### src/rtl/message_sequencer_if.sv
// Handshake bundle between the start requester and the message sequencer.
// The abort strobe only exists when MSG_SEQ_ABORT_EN is defined.
interface message_sequencer_if #(
    parameter int CNT_W = 4
);
    logic             start;
    logic             ld;
    logic             shift;
    logic             busy;
    logic             done;
    logic [CNT_W-1:0] bit_idx;
    logic             tick_co;
`ifdef MSG_SEQ_ABORT_EN
    logic             abort;

    modport master (
        output start, abort,
        input  ld, shift, busy, done, bit_idx, tick_co
    );

    modport slave (
        input  start, abort,
        output ld, shift, busy, done, bit_idx, tick_co
    );
`else
    modport master (
        output start,
        input  ld, shift, busy, done, bit_idx, tick_co
    );

    modport slave (
        input  start,
        output ld, shift, busy, done, bit_idx, tick_co
    );
`endif
endinterface

### src/rtl/message_sequencer.sv
// Control FSM for the message serialiser: loads the shift register on start,
// paces one shift every BIT_TICKS+1 cycles and pulses done when finished.
// Optional abort input is enabled by defining MSG_SEQ_ABORT_EN.
module message_sequencer #(
    parameter int MSG_BITS  = 6,
    parameter int BIT_TICKS = 1000,
    parameter int TICK_W    = 10,
    parameter int CNT_W     = 4
) (
    input logic                 clk,
    input logic                 rst,
    message_sequencer_if.slave  bus
);

    typedef enum logic [2:0] {
        IDLE  = 3'd0,
        LOAD  = 3'd1,
        WAIT  = 3'd2,
        SHIFT = 3'd3,
        DONE  = 3'd4
    } state_t;

    localparam logic [TICK_W-1:0] TICK_LAST = TICK_W'(BIT_TICKS - 1);
    localparam logic [CNT_W-1:0]  MSG_LAST  = CNT_W'(MSG_BITS);
    localparam logic [CNT_W-1:0]  IDX_ONE   = CNT_W'(1);
    localparam logic [TICK_W-1:0] TICK_ONE  = TICK_W'(1);

    state_t            state;
    state_t            state_next;
    logic [TICK_W-1:0] tick;
    logic [TICK_W-1:0] tick_next;
    logic [CNT_W-1:0]  bit_idx;
    logic [CNT_W-1:0]  bit_idx_next;
    logic [CNT_W-1:0]  bit_idx_inc;
    logic              abort_hit;

    assign bit_idx_inc = bit_idx + IDX_ONE;

    // Abort only matters while a message is in flight (LOAD, WAIT, SHIFT).
`ifdef MSG_SEQ_ABORT_EN
    assign abort_hit = bus.abort &&
                       ((state == LOAD) || (state == WAIT) || (state == SHIFT));
`else
    assign abort_hit = 1'b0;
`endif

    // State, prescaler and bit counter registers with asynchronous reset.
    always_ff @(posedge clk or negedge rst) begin
        if (!rst) begin
            state   <= IDLE;
            tick    <= '0;
            bit_idx <= '0;
        end else begin
            state   <= state_next;
            tick    <= tick_next;
            bit_idx <= bit_idx_next;
        end
    end

    // Next-state logic; counters default to zero so every exit path clears them.
    always_comb begin
        state_next   = IDLE;
        tick_next    = '0;
        bit_idx_next = '0;
        case (state)
            IDLE: begin
                if (bus.start) begin
                    state_next = LOAD;
                end
            end
            LOAD: begin
                state_next = WAIT;
            end
            WAIT: begin
                bit_idx_next = bit_idx;
                if (tick == TICK_LAST) begin
                    state_next = SHIFT;
                end else begin
                    state_next = WAIT;
                    tick_next  = tick + TICK_ONE;
                end
            end
            SHIFT: begin
                bit_idx_next = bit_idx_inc;
                if (bit_idx_inc == MSG_LAST) begin
                    state_next = DONE;
                end else begin
                    state_next = WAIT;
                end
            end
            DONE: begin
                state_next = IDLE;
            end
            default: begin
                state_next = IDLE;
            end
        endcase
        if (abort_hit) begin
            state_next   = IDLE;
            tick_next    = '0;
            bit_idx_next = '0;
        end
    end

    // Strobes are decoded purely from registered state so they are glitch-free.
    assign bus.ld      = (state == LOAD);
    assign bus.shift   = (state == SHIFT);
    assign bus.done    = (state == DONE);
    assign bus.busy    = (state == LOAD) || (state == WAIT) || (state == SHIFT);
    assign bus.tick_co = (state == WAIT) && (tick == TICK_LAST);
    assign bus.bit_idx = bit_idx;

endmodule
### src/flat_wrapper.sv
// flat-port wrapper written by rule: the top's interface ports become plain ports
module message_sequencer_flat 
#(
    parameter int MSG_BITS  = 6,
    parameter int BIT_TICKS = 1000,
    parameter int TICK_W    = 10,
    parameter int CNT_W     = 4
)
  (clk, rst, bus_start, bus_ld, bus_shift, bus_busy, bus_done, bus_bit_idx, bus_tick_co);
  message_sequencer_if #(.CNT_W(CNT_W)) bus_i ();
  input logic clk;
  input logic rst;
  input wire logic [$bits(bus_i.start)-1:0] bus_start;
  output wire logic [$bits(bus_i.ld)-1:0] bus_ld;
  output wire logic [$bits(bus_i.shift)-1:0] bus_shift;
  output wire logic [$bits(bus_i.busy)-1:0] bus_busy;
  output wire logic [$bits(bus_i.done)-1:0] bus_done;
  output wire logic [$bits(bus_i.bit_idx)-1:0] bus_bit_idx;
  output wire logic [$bits(bus_i.tick_co)-1:0] bus_tick_co;
  assign bus_i.start = bus_start;
  assign bus_ld = bus_i.ld;
  assign bus_shift = bus_i.shift;
  assign bus_busy = bus_i.busy;
  assign bus_done = bus_i.done;
  assign bus_bit_idx = bus_i.bit_idx;
  assign bus_tick_co = bus_i.tick_co;
  message_sequencer #(.MSG_BITS(MSG_BITS), .BIT_TICKS(BIT_TICKS), .TICK_W(TICK_W), .CNT_W(CNT_W)) u_core (.clk(clk), .rst(rst), .bus(bus_i));
endmodule
### config.mk
export PLATFORM = asap7
export DESIGN_NAME = message_sequencer_flat
export DESIGN_NICKNAME = d
export VERILOG_FILES = /design/src/rtl/message_sequencer_if.sv /design/src/rtl/message_sequencer.sv /design/src/flat_wrapper.sv
export SDC_FILE = /design/constraint.sdc
export NUM_CORES = 1
export LEC_CHECK = 0
export BUFFER_PORTS_ARGS = -buffer_cell BUFx2_ASAP7_75t_R
export CAP_MARGIN = 20
export CORE_MARGIN = 0.5
export CORE_UTILIZATION = 40
export CORNER = WC
export CTS_CLUSTER_SIZE = 14
export DETAILED_ROUTE_END_ITERATION = 12
export PLACE_DENSITY = 0.67
export SLEW_MARGIN = 20
export SYNTH_ARGS = -nofsm -noshare
export SYNTH_HDL_FRONTEND = slang
export SYNTH_SLANG_ARGS = --single-unit
export TNS_END_PERCENT = 20
### constraint.sdc
# times in ps, capacitances in fF
create_clock -name clk -period 580 [get_ports clk]
set_input_delay 58 -clock clk [delete_from_list [all_inputs] [get_ports clk]]
set_output_delay 58 -clock clk [all_outputs]
set_load 1 [all_outputs]
### asap7_excerpts/config.mk
# From asap7/config.mk (excerpt)
# A value set with ?= is a default, which the design's own settings replace.
export DONT_USE_CELLS          = *x1p*_ASAP7* *xp*_ASAP7*
export DONT_USE_CELLS          += SDF* ICG*
export MIN_ROUTING_LAYER       ?= M2
export MIN_CLK_ROUTING_LAYER   ?= M4
export MAX_ROUTING_LAYER       ?= M7
### asap7_excerpts/tech.lef
# From asap7/lef/asap7_tech_1x_201209.lef (excerpt)
LAYER M2
  TYPE ROUTING ;
  DIRECTION HORIZONTAL ;
  WIDTH 0.018 ;
  PITCH 0.045 0.036 ;
END M2
LAYER M3
  TYPE ROUTING ;
  DIRECTION VERTICAL ;
  PITCH 0.036 ;
  WIDTH 0.018 ;
END M3
LAYER M4
  TYPE ROUTING ;
  DIRECTION HORIZONTAL ;
  PITCH 0.048 ;
  WIDTH 0.024 ;
END M4
LAYER M5
  TYPE ROUTING ;
  DIRECTION VERTICAL ;
  PITCH 0.048 ;
  WIDTH 0.024 ;
END M5
LAYER M6
  TYPE ROUTING ;
  DIRECTION HORIZONTAL ;
  PITCH 0.064 ;
  WIDTH 0.032 ;
END M6
LAYER M7
  TYPE ROUTING ;
  DIRECTION VERTICAL ;
  PITCH 0.064 ;
  WIDTH 0.032 ;
  TYPE ROUTING ;
  DIRECTION VERTICAL ;
END M7
# From asap7/lef/asap7sc7p5t_28_R_1x_220121a.lef (excerpt)
SITE asap7sc7p5t
  CLASS CORE ;
  SIZE 0.054 BY 0.270 ;
END asap7sc7p5t
### asap7_excerpts/setRC.tcl
# From asap7/setRC.tcl (excerpt)
# kohm/um and fF/um, for estimates until the routed wires are extracted.
set_layer_rc -layer M2 -resistance 4.62311E-02 -capacitance 1.84542E-01
set_layer_rc -layer M3 -resistance 3.63251E-02 -capacitance 1.53955E-01
set_layer_rc -layer M4 -resistance 2.03083E-02 -capacitance 1.89434E-01
set_layer_rc -layer M5 -resistance 1.93005E-02 -capacitance 1.71593E-01
set_layer_rc -layer M6 -resistance 1.18619E-02 -capacitance 1.76146E-01
set_layer_rc -layer M7 -resistance 1.25311E-02 -capacitance 1.47030E-01
set_wire_rc -signal -resistance 3.23151E-02 -capacitance 1.73323E-01
set_wire_rc -clock -resistance 5.13971E-02 -capacitance 1.44549E-01
### asap7_excerpts/cells.lib
/* Parts of the Liberty data used for synthesis and timing (excerpt, values as in the source). It
   holds, for a selection of cell families, the type with the most total area after synthesis. Some
   cells of the worst setup path after layout are included. Delay tables are given for some arcs of
   that path, cut to the rows and columns near its slews and loads. Further tables are examples,
   with their first few index points only. Units and nominal conditions, the same in each file, are
   given once. Other cells, attributes and tables are omitted. */
/* asap7/lib/NLDM/asap7sc7p5t_INVBUF_RVT_SS_nldm_220122.lib.gz */
library (asap7sc7p5t_INVBUF_RVT_SS_nldm_211120) {
  delay_model : table_lookup;
  capacitive_load_unit (1,ff);
  leakage_power_unit : "1pW";
  time_unit : "1ps";
  voltage_unit : "1V";
  input_threshold_pct_fall : 50;
  input_threshold_pct_rise : 50;
  nom_temperature : 100;
  nom_voltage : 0.63;
  output_threshold_pct_fall : 50;
  output_threshold_pct_rise : 50;
  slew_lower_threshold_pct_fall : 10;
  slew_lower_threshold_pct_rise : 10;
  slew_upper_threshold_pct_fall : 90;
  slew_upper_threshold_pct_rise : 90;
  operating_conditions (PVT_0P63V_100C) {
    process : 1;
    temperature : 100;
    voltage : 0.63;
  }
  lu_table_template (delay_template_7x7_x1) {
    variable_1 : input_net_transition;
    variable_2 : total_output_net_capacitance;
  }
  cell (BUFx2_ASAP7_75t_R) {
    area : 0.0729;
    pin (Y) {
      direction : output;
      function : "A";
      max_capacitance : 92.16;
      timing () {
        related_pin : "A";
        timing_sense : positive_unate;
        timing_type : combinational;
        cell_rise (delay_template_7x7_x1) {
          index_1 ("10, 20, 40");
          index_2 ("1.44, 2.88, 5.76");
          values ( \
            "26.3042, 31.6256, 41.1868", \
            "29.897, 35.1704, 44.8399", \
            "36.702, 41.9959, 51.6744" \
          );
        }
      }
    }
    pin (A) {
      direction : input;
      capacitance : 0.5065;
    }
  }
}
/* asap7/lib/NLDM/asap7sc7p5t_SEQ_RVT_SS_nldm_220123.lib */
library (asap7sc7p5t_SEQ_RVT_SS_nldm_220123) {
  lu_table_template (delay_template_7x7) {
    variable_1 : input_net_transition;
    variable_2 : total_output_net_capacitance;
  }
  power_lut_template (passive_power_template_7x1) {
    variable_1 : input_transition_time;
  }
  cell (DFFASRHQNx1_ASAP7_75t_R) {
    area : 0.37908;
    leakage_power () {
      value : 4004.39;
    }
    pin (QN) {
      direction : output;
      function : "IQN";
      max_capacitance : 46.08;
      timing () {
        related_pin : "CLK";
        timing_sense : non_unate;
        timing_type : rising_edge;
        cell_fall (delay_template_7x7) {
          index_1 ("20, 40, 80");
          index_2 ("2.88, 5.76");
          values ( \
            "109.433, 129.978", \
            "116.347, 136.878", \
            "127.4, 147.952" \
          );
        }
      }
    }
    pin (CLK) {
      direction : input;
      capacitance : 0.433982;
      internal_power () {
        when : "(!D * !RESETN * !SETN * !QN)";
        rise_power (passive_power_template_7x1) {
          index_1 ("5, 10, 20");
          values ( \
            "0.212268, 0.210696, 0.208206" \
          );
        }
      }
    }
    pin (D) {
      direction : input;
      capacitance : 0.527811;
    }
    pin (RESETN) {
      direction : input;
      capacitance : 0.704025;
    }
    pin (SETN) {
      direction : input;
      capacitance : 1.02641;
    }
    ff (IQN,IQNN) {
      clear : "!SETN";
      clocked_on : "CLK";
      next_state : "!D";
      preset : "!RESETN";
    }
  }
}
/* asap7/lib/NLDM/asap7sc7p5t_SIMPLE_RVT_SS_nldm_211120.lib.gz */
library (asap7sc7p5t_SIMPLE_RVT_SS_nldm_211120) {
  lu_table_template (delay_template_7x7_x1) {
    variable_1 : input_net_transition;
    variable_2 : total_output_net_capacitance;
  }
  power_lut_template (power_template_7x7_x1) {
    variable_1 : input_transition_time;
    variable_2 : total_output_net_capacitance;
  }
  cell (AND3x1_ASAP7_75t_R) {
    area : 0.08748;
    leakage_power () {
      value : 1507.8;
    }
    pin (Y) {
      direction : output;
      function : "(A * B * C)";
      max_capacitance : 46.08;
      internal_power () {
        related_pin : "C";
        rise_power (power_template_7x7_x1) {
          index_1 ("5, 10, 20");
          index_2 ("0.72, 1.44");
          values ( \
            "0.080771, 0.0837725", \
            "0.0788434, 0.0817782", \
            "0.0761583, 0.0789073" \
          );
        }
      }
    }
    pin (A) {
      direction : input;
      capacitance : 0.548668;
    }
    pin (B) {
      direction : input;
      capacitance : 0.511133;
    }
    pin (C) {
      direction : input;
      capacitance : 0.510343;
    }
  }
  cell (NAND2x1_ASAP7_75t_R) {
    area : 0.08748;
    leakage_power () {
      value : 1019.9;
    }
    pin (Y) {
      direction : output;
      function : "(!A) + (!B)";
      max_capacitance : 46.08;
    }
    pin (A) {
      direction : input;
      capacitance : 0.924899;
    }
    pin (B) {
      direction : input;
      capacitance : 0.924444;
    }
  }
  cell (NOR2x1_ASAP7_75t_R) {
    area : 0.08748;
    pin (Y) {
      direction : output;
      function : "(!A * !B)";
      max_capacitance : 46.08;
      timing () {
        related_pin : "B";
        timing_sense : negative_unate;
        timing_type : combinational;
        cell_rise (delay_template_7x7_x1) {
          index_1 ("20, 40, 80");
          index_2 ("0.72, 1.44");
          values ( \
            "16.5138, 21.2471", \
            "20.4932, 26.8619", \
            "25.4163, 33.7926" \
          );
        }
      }
    }
    pin (A) {
      direction : input;
      capacitance : 0.940205;
    }
    pin (B) {
      direction : input;
      capacitance : 0.955654;
    }
  }
  cell (OR4x1_ASAP7_75t_R) {
    area : 0.10206;
    pin (Y) {
      direction : output;
      function : "(A) + (B) + (C) + (D)";
      max_capacitance : 46.08;
      timing () {
        related_pin : "D";
        timing_sense : positive_unate;
        timing_type : combinational;
        cell_fall (delay_template_7x7_x1) {
          index_1 ("40, 80");
          index_2 ("1.44, 2.88, 5.76");
          values ( \
            "69.2171, 79.3043, 96.0238", \
            "74.7798, 84.9038, 101.72" \
          );
        }
      }
    }
    pin (A) {
      direction : input;
      capacitance : 0.553988;
    }
    pin (B) {
      direction : input;
      capacitance : 0.50988;
    }
    pin (C) {
      direction : input;
      capacitance : 0.505853;
    }
    pin (D) {
      direction : input;
      capacitance : 0.524946;
    }
  }
  cell (OR4x2_ASAP7_75t_R) {
    area : 0.11664;
    pin (Y) {
      direction : output;
      function : "(A) + (B) + (C) + (D)";
      max_capacitance : 92.16;
      timing () {
        related_pin : "B";
        timing_sense : positive_unate;
        timing_type : combinational;
        cell_fall (delay_template_7x7_x1) {
          index_1 ("20, 40, 80");
          index_2 ("1.44, 2.88, 5.76");
          values ( \
            "70.0432, 77.3564, 88.7897", \
            "73.9516, 81.2867, 92.6951", \
            "82.4873, 89.7915, 101.132" \
          );
        }
      }
    }
    pin (A) {
      direction : input;
      capacitance : 0.552405;
    }
    pin (B) {
      direction : input;
      capacitance : 0.507768;
    }
    pin (C) {
      direction : input;
      capacitance : 0.505396;
    }
    pin (D) {
      direction : input;
      capacitance : 0.523285;
    }
  }
}
=== Yosys cells after proc, flatten, opt, wreduce, memory -nomap -nowiden ===
Index checks and enable logic that the tools add are counted.

* Output and inout port bits: 9
* Register bits after elaboration: 17
* Input port bits: 3
* Logic and storage cells: 22

* Muxes and demuxes: 7
* Reduce and logical (&&, ||, !) cells: 4
* Add/sub/neg operators: 2
* Eq/ne operators: 6

{| class="wikitable"
|+ Operators by type and width
! operator !! count
|-
| two-way mux 10 bit || 2
|-
| one-hot mux 3 bit (4 select lines) || 1
|-
| adder 10 x 1 -> 10 bit (second input constant) || 1
|-
| == test 10 bit (second input constant) || 1
|-
| one-hot mux 4 bit (2 select lines) || 1
|-
| == test 3 x 2 -> 1 bit (second input constant) || 2
|-
| adder 4 x 1 -> 4 bit (second input constant) || 1
|-
| == test 4 x 3 -> 1 bit (second input constant) || 1
|-
| == test 3 x 1 -> 1 bit (second input constant) || 1
|-
| == test 3 bit (second input constant) || 1
|-
| zero test 3 bit || 1
|-
| two-way mux 3 bit || 1
|-
| logical OR 1 bit || 2
|-
| two-way mux 1 bit || 2
|-
| logical AND 1 bit || 1
|}

=== Depth between registers and ports, before layout ===
* Depth after elaboration: 4
* Mapped depth: 4
* Mapped depth without buffers: 3

=== Least setup slack after synthesis ===
Ideal clock, no wire load.

* Path kind: reg2reg
* Start point: register u_core.tick[0]
* End point: register u_core.tick[5]
* Path buffers: 1
* Path slack: 220.6 ps
* Library setup time: 35.0 ps
* Data required time: 545.0 ps
* Stages on the path, launching flop included: 5
* Arrival time: 324.4 ps
* Clock period less this slack: 359.4 ps
* Path through: DFFASRHQNx1 > OR5x1 > BUFx3 > XOR2x2 > AND3x2

* Longest elaborated chain between the ends: 3
* Elaborated cells on any way between the ends: 4
* Classes of those cells: add/sub (1); eq/ne (1); mux (2)

{| class="wikitable"
|+ RTL lines
! what !! line !! RTL
|-
| start, declared || message_sequencer.sv:30 || <nowiki>logic [TICK_W-1:0] tick;</nowiki>
|-
| start signal, assigned || message_sequencer.sv:55 || <nowiki>tick <= tick_next;</nowiki>
|-
| adder 10 x 1 -> 10 bit or == test 10 bit (tied branches) || message_sequencer.sv:80, message_sequencer.sv:76 ||
|-
| two-way mux 10 bit (*) || message_sequencer.sv:76 || <nowiki>if (tick == TICK_LAST) begin</nowiki>
|-
| two-way mux 10 bit (*) || message_sequencer.sv:65 || <nowiki>case (state)</nowiki>
|-
| net u_core.tick_next[5] || message_sequencer.sv:31 || <nowiki>logic [TICK_W-1:0] tick_next;</nowiki>
|}

Mark *: on every way through the listed nets, which the timed path passes. The rest lies on a longest branch.
A chain may end at the register's enable or synchronous reset.

=== Worst setup path in the final report ===
* Start point: register u_core.tick[5]
* End point: output bus_tick_co

* Longest elaborated chain between the ends: 2

{| class="wikitable"
|+ RTL lines
! what !! line !! RTL
|-
| == test 10 bit || message_sequencer.sv:110 || <nowiki>assign bus.tick_co = (state == WAIT) && (tick == TICK_LAST);</nowiki>
|-
| logical AND 1 bit || message_sequencer.sv:110 ||
|-
| end, declared || flat_wrapper.sv:19 || <nowiki>output wire logic [$bits(bus_i.tick_co)-1:0] bus_tick_co;</nowiki>
|}

No other way between the ends.

=== Cells and area after synthesis, for the excerpt's cell types ===
{| class="wikitable"
|+ Instances and area
! cell !! count !! total area (um^2)
|-
| DFFASRHQNx1 || 17 || 6.444
|-
| AND3x1 || 9 || 0.787
|-
| NAND2x1 || 9 || 0.787
|-
| OR4x1 || 5 || 0.510
|-
| NOR2x1 || 3 || 0.262
|-
| BUFx2 || 2 || 0.146
|-
| OR4x2 || 1 || 0.117
|-
| other types (17) || 43 || 4.257
|-
| total || 89 || 13.312
|}

=== Cell delays on the worst setup path of the routed design ===
Extracted parasitics: loads include the wires, and delays are computed at the effective capacitance, not at the whole load.

* Path kind: reg2out
* Clock arrival at the launching flip-flop: 65.4 ps

{| class="wikitable"
|+ Arcs
! cell !! pins !! transitions !! wire delay to the input (ps) !! slew at the input (ps) !! load (fF) !! arc delay (ps)
|-
| DFFASRHQNx1 || CLK -> QN || rise -> fall || 0.0 || 46.9 || 3.83 || 124.9
|-
| OR4x1 || D -> Y || fall -> fall || 0.3 || 71.0 || 3.35 || 86.2
|-
| OR4x2 || B -> Y || fall -> fall || 0.2 || 50.5 || 4.27 || 88.8
|-
| NOR2x1 || B -> Y || fall -> rise || 0.5 || 44.8 || 0.54 || 19.5
|-
| BUFx2 || A -> Y || rise -> rise || 0.0 || 24.4 || 1.11 || 30.2
|}

* Arrival time: 416.1 ps
* Data required time: 522.0 ps
* Path slack: 105.9 ps

==> impl_metrics.py <==
metrics = {
    "floorplanning": {
        "start_util_pct": 41.0,
        "die_w_um": 6.77,
        "dieArea_um2": 45.8,
        "die_height_um": 6.77,
        "core_area_um2": 32.5,
        "io_pins": 12,
        "row_count": 21,
    },
    "drt": {
        "dr.first_iter.drc_count": 13,
        "wl_per_cell_um": 1.36,
        "drt-m2-wl_um": 90,
        "routed_wl_um": 218,
        "vias": 888,
        "drc": 0,
        "drtAntennaViolNets": 0,
        "viasPerCell": 5.55,
        "drt_pass1_iterations": 3,
        "routed-wl-m3_um": 110,
        "wl_m4_um": 10,
    },
    "yosys": {
        "synth_xor_area_share_pct": 4.82,
        "yosysMostFrequentCell": "DFFASRHQNx1",
        "synth_comb_area_leader": "simple AND/OR/NAND/NOR gates",
        "synth_cells": 89,
        "synth_common_cells": "DFFASRHQNx1, AND3x1, NAND2x1, INVx1",
        "yosys.area_share.simple_pct": 35.8,
        "netlist-cell-type-count": 24,
        "yosysWarningCount": 1,
        "yosysSeqAreaShare_pct": 48.4,
        "synth_compound_area_share_pct": 6.57,
        "synth-seq-cells": 17,
        "yosysTopAreaCell": "DFFASRHQNx1",
        "synthesis.area_um2": 13.3,
        "yosys_most_used_dff": "DFFASRHQNx1",
        "synth_top_area_share_pct": 48.4,
        "synth.avg_cell_area_um2": 0.150,
        "synthTopCellsByArea": "DFFASRHQNx1, AND3x1, NAND2x1",
        "synth-adder-area-share_pct": 0,
        "postSynth.asyncResetShare_pct": 100,
    },
    "cells_and_area": {
        "layout.nets": 122,
        "drive_gt1_share_pct": 31.4,
        "n_fill_cell": 178,
        "antenna_cells": 0,
        "regArea_um2": 6.44,
        "area_growth_pct": 21.5,
        "multi_input_comb_area_um2": 6.28,
    },
    "timing": {
        "slew_viol_final": 0,
        "finalWorstSetupSlack_ps": 106,
        "finClkSkew_ps": 5.68,
        "relSlewSlack_pct": 58.6,
        "worstMarginPinSlew_ps": 133,
        "max_freq_mhz": 2110,
        "hold_viol_final": 0,
        "final.min_clock_period_ps": 474,
        "finalSetupViolations": 0,
        "rsz0062_at_grt": "false",
        "period_share_pct": 81.7,
        "fin_tns_setup_ps": 0,
    },
    "power_and_ir_drop": {
        "power.leakage_uw": 0.181,
        "vdd_drop_max_uv": 1250,
        "powerDensity_nw_per_um2": 1960,
    },
    "placed_design": {
        "pre_cts_ws_ps": 190,
        "portBuffers": 11,
        "place_congestion": 0.499,
        "hpwl_um": 157,
    },
    "global_routing": {
        "grt_usage_pct": 6.63,
        "overflow": 0,
        "grt_pass1_wl_um": 361,
        "grt_max_degree": 18,
        "grt_pass1_vias": 840,
    },
    "clocking": {
        "cts_sinks": 17,
        "cts-buffers-inserted": 3,
        "cts_tree": "built",
        "cts_hold_buf": 1,
        "cts_setup_buffers": 0,
        "h-tree-depth": 1,
        "path_clk_slew_ps": 47,
        "clk_latency_ps": 66,
        "ctsResizeCount": 0,
        "root_buffer": "BUFx2",
        "cts.path.max_buffers": 2,
    },
    "status": {
        "outcome": "finished, final reports clean",
    },
    "critical_path": {
        "r2r_slack_ps": 186,
        "worstPathMaxFanout": 6,
        "cp-end-kind": "output pin",
        "worstSetupStartpointType": "register",
        "crit_type": "reg2out",
        "cp.required_ps": 522,
        "critical_path_arrival_ps": 416,
    },
    "flow_run": {
        "cap_violations": 0,
    },
    "min_path": {
        "hp-class": "in2async",
    },
}
layout make-up:
cell class / instances / area share [%]
clock buffer: 4 / 1.80
inverter: 7 / 1.89
multi-input combinational: 61 / 38.9
sequential: 17 / 39.9
tap: 42 / 7.57
tie: 17 / 4.60
timing repair buffer: 12 / 5.41
where the power goes:
group          total [µW]  switching (µW)  internal, µW
clock                13.9            8.47          5.46
sequential           16.2               0          16.1
combinational        1.62            1.23         0.248
total                31.7            9.70          21.8
layout by cell type, fill, tap and decap left out:
master        n
AND2x2        6
AND3x1        9
AND3x2        1
AND4x2        5
AO21x1        1
AOI211x1      1
BUFx2        16
DFFASRHQNx1  17
INVx1         7
NAND2x1       9
NOR2x1        3
OAI21x1       4
OAI22x1       1
OR2x2         1
OR2x4         2
OR3x1         6
OR4x1         5
OR4x2         1
OR5x1         1
OR5x2         1
TIEHIx1      17
XNOR2x2       1
XOR2x2        3
worst max-delay path, stage by stage (launching register included):
cell and delay, ps:
DFFASRHQNx1 125, OR4x1 86, OR4x2 89, NOR2x1 19, BUFx2 30
state kept, by name, summed over array words and instances, names as in the netlist:
signal and count:
u_core.tick 10, u_core.state 3, u_core.bus.bit_idx 4
kinds of logic (layout without fill, tap and decap cells):
kind of cell | Yosys count | in the layout
other | 1 | 17
buffers and inverters | 10 | 23
AOI/OAI and AO/OA | 7 | 7
DFF | 17 | 17
xor gates and xnor gates | 4 | 4
and+or+nand+nor | 50 | 50
worst paths after layout:
check | start | end | cells past startpoint
setup / recovery | u_core.tick[5]$_DFF_PN0_ | bus_tick_co | 4
hold / removal | rst | u_core.tick[8]$_DFF_PN0_ | 2
setup reg to reg | u_core.tick[0]$_DFF_PN0_ | u_core.tick[5]$_DFF_PN0_ | 3
hold reg to reg | u_core.tick[8]$_DFF_PN0_ | u_core.tick[8]$_DFF_PN0_ | 2
max in group asynchronous | rst | u_core.tick[1]$_DFF_PN0_ | 2
min in group clk | bus_start | u_core.state[0]$_DFF_PN0_ | 3
layer usage:
| metal | part of all wire (%) | track usage (%) | vias to the layer above |
|---|---|---|---|
| M1 | - | - | 349 |
| M2 | 41 | 15.6 | 489 |
| M3 | 50 | 12.6 | 42 |
| M4 | 4.6 | 1.45 | 8 |
| M5 | 2.8 | 3.30 | 0 |
| M6 | 0 | 0 | 0 |
| M7 | 0 | 0 | - |
metrics by stage:
stage               std cells  util (%)  power (µW)  cell area [µm²]  hold slack [ps]
floorplan                 105         -        17.5             14.0             29.8
global placement          155      48.7        18.2             15.8             80.6
detailed placement        155      48.7        18.2             15.8             81.1
CTS                       160      49.8        31.8             16.2             19.7
global route              160      49.8        32.7             16.2             20.5
finish                    160      49.8        31.7             16.2             19.4
No activity file was read; power rests on OpenSTA's default activity.
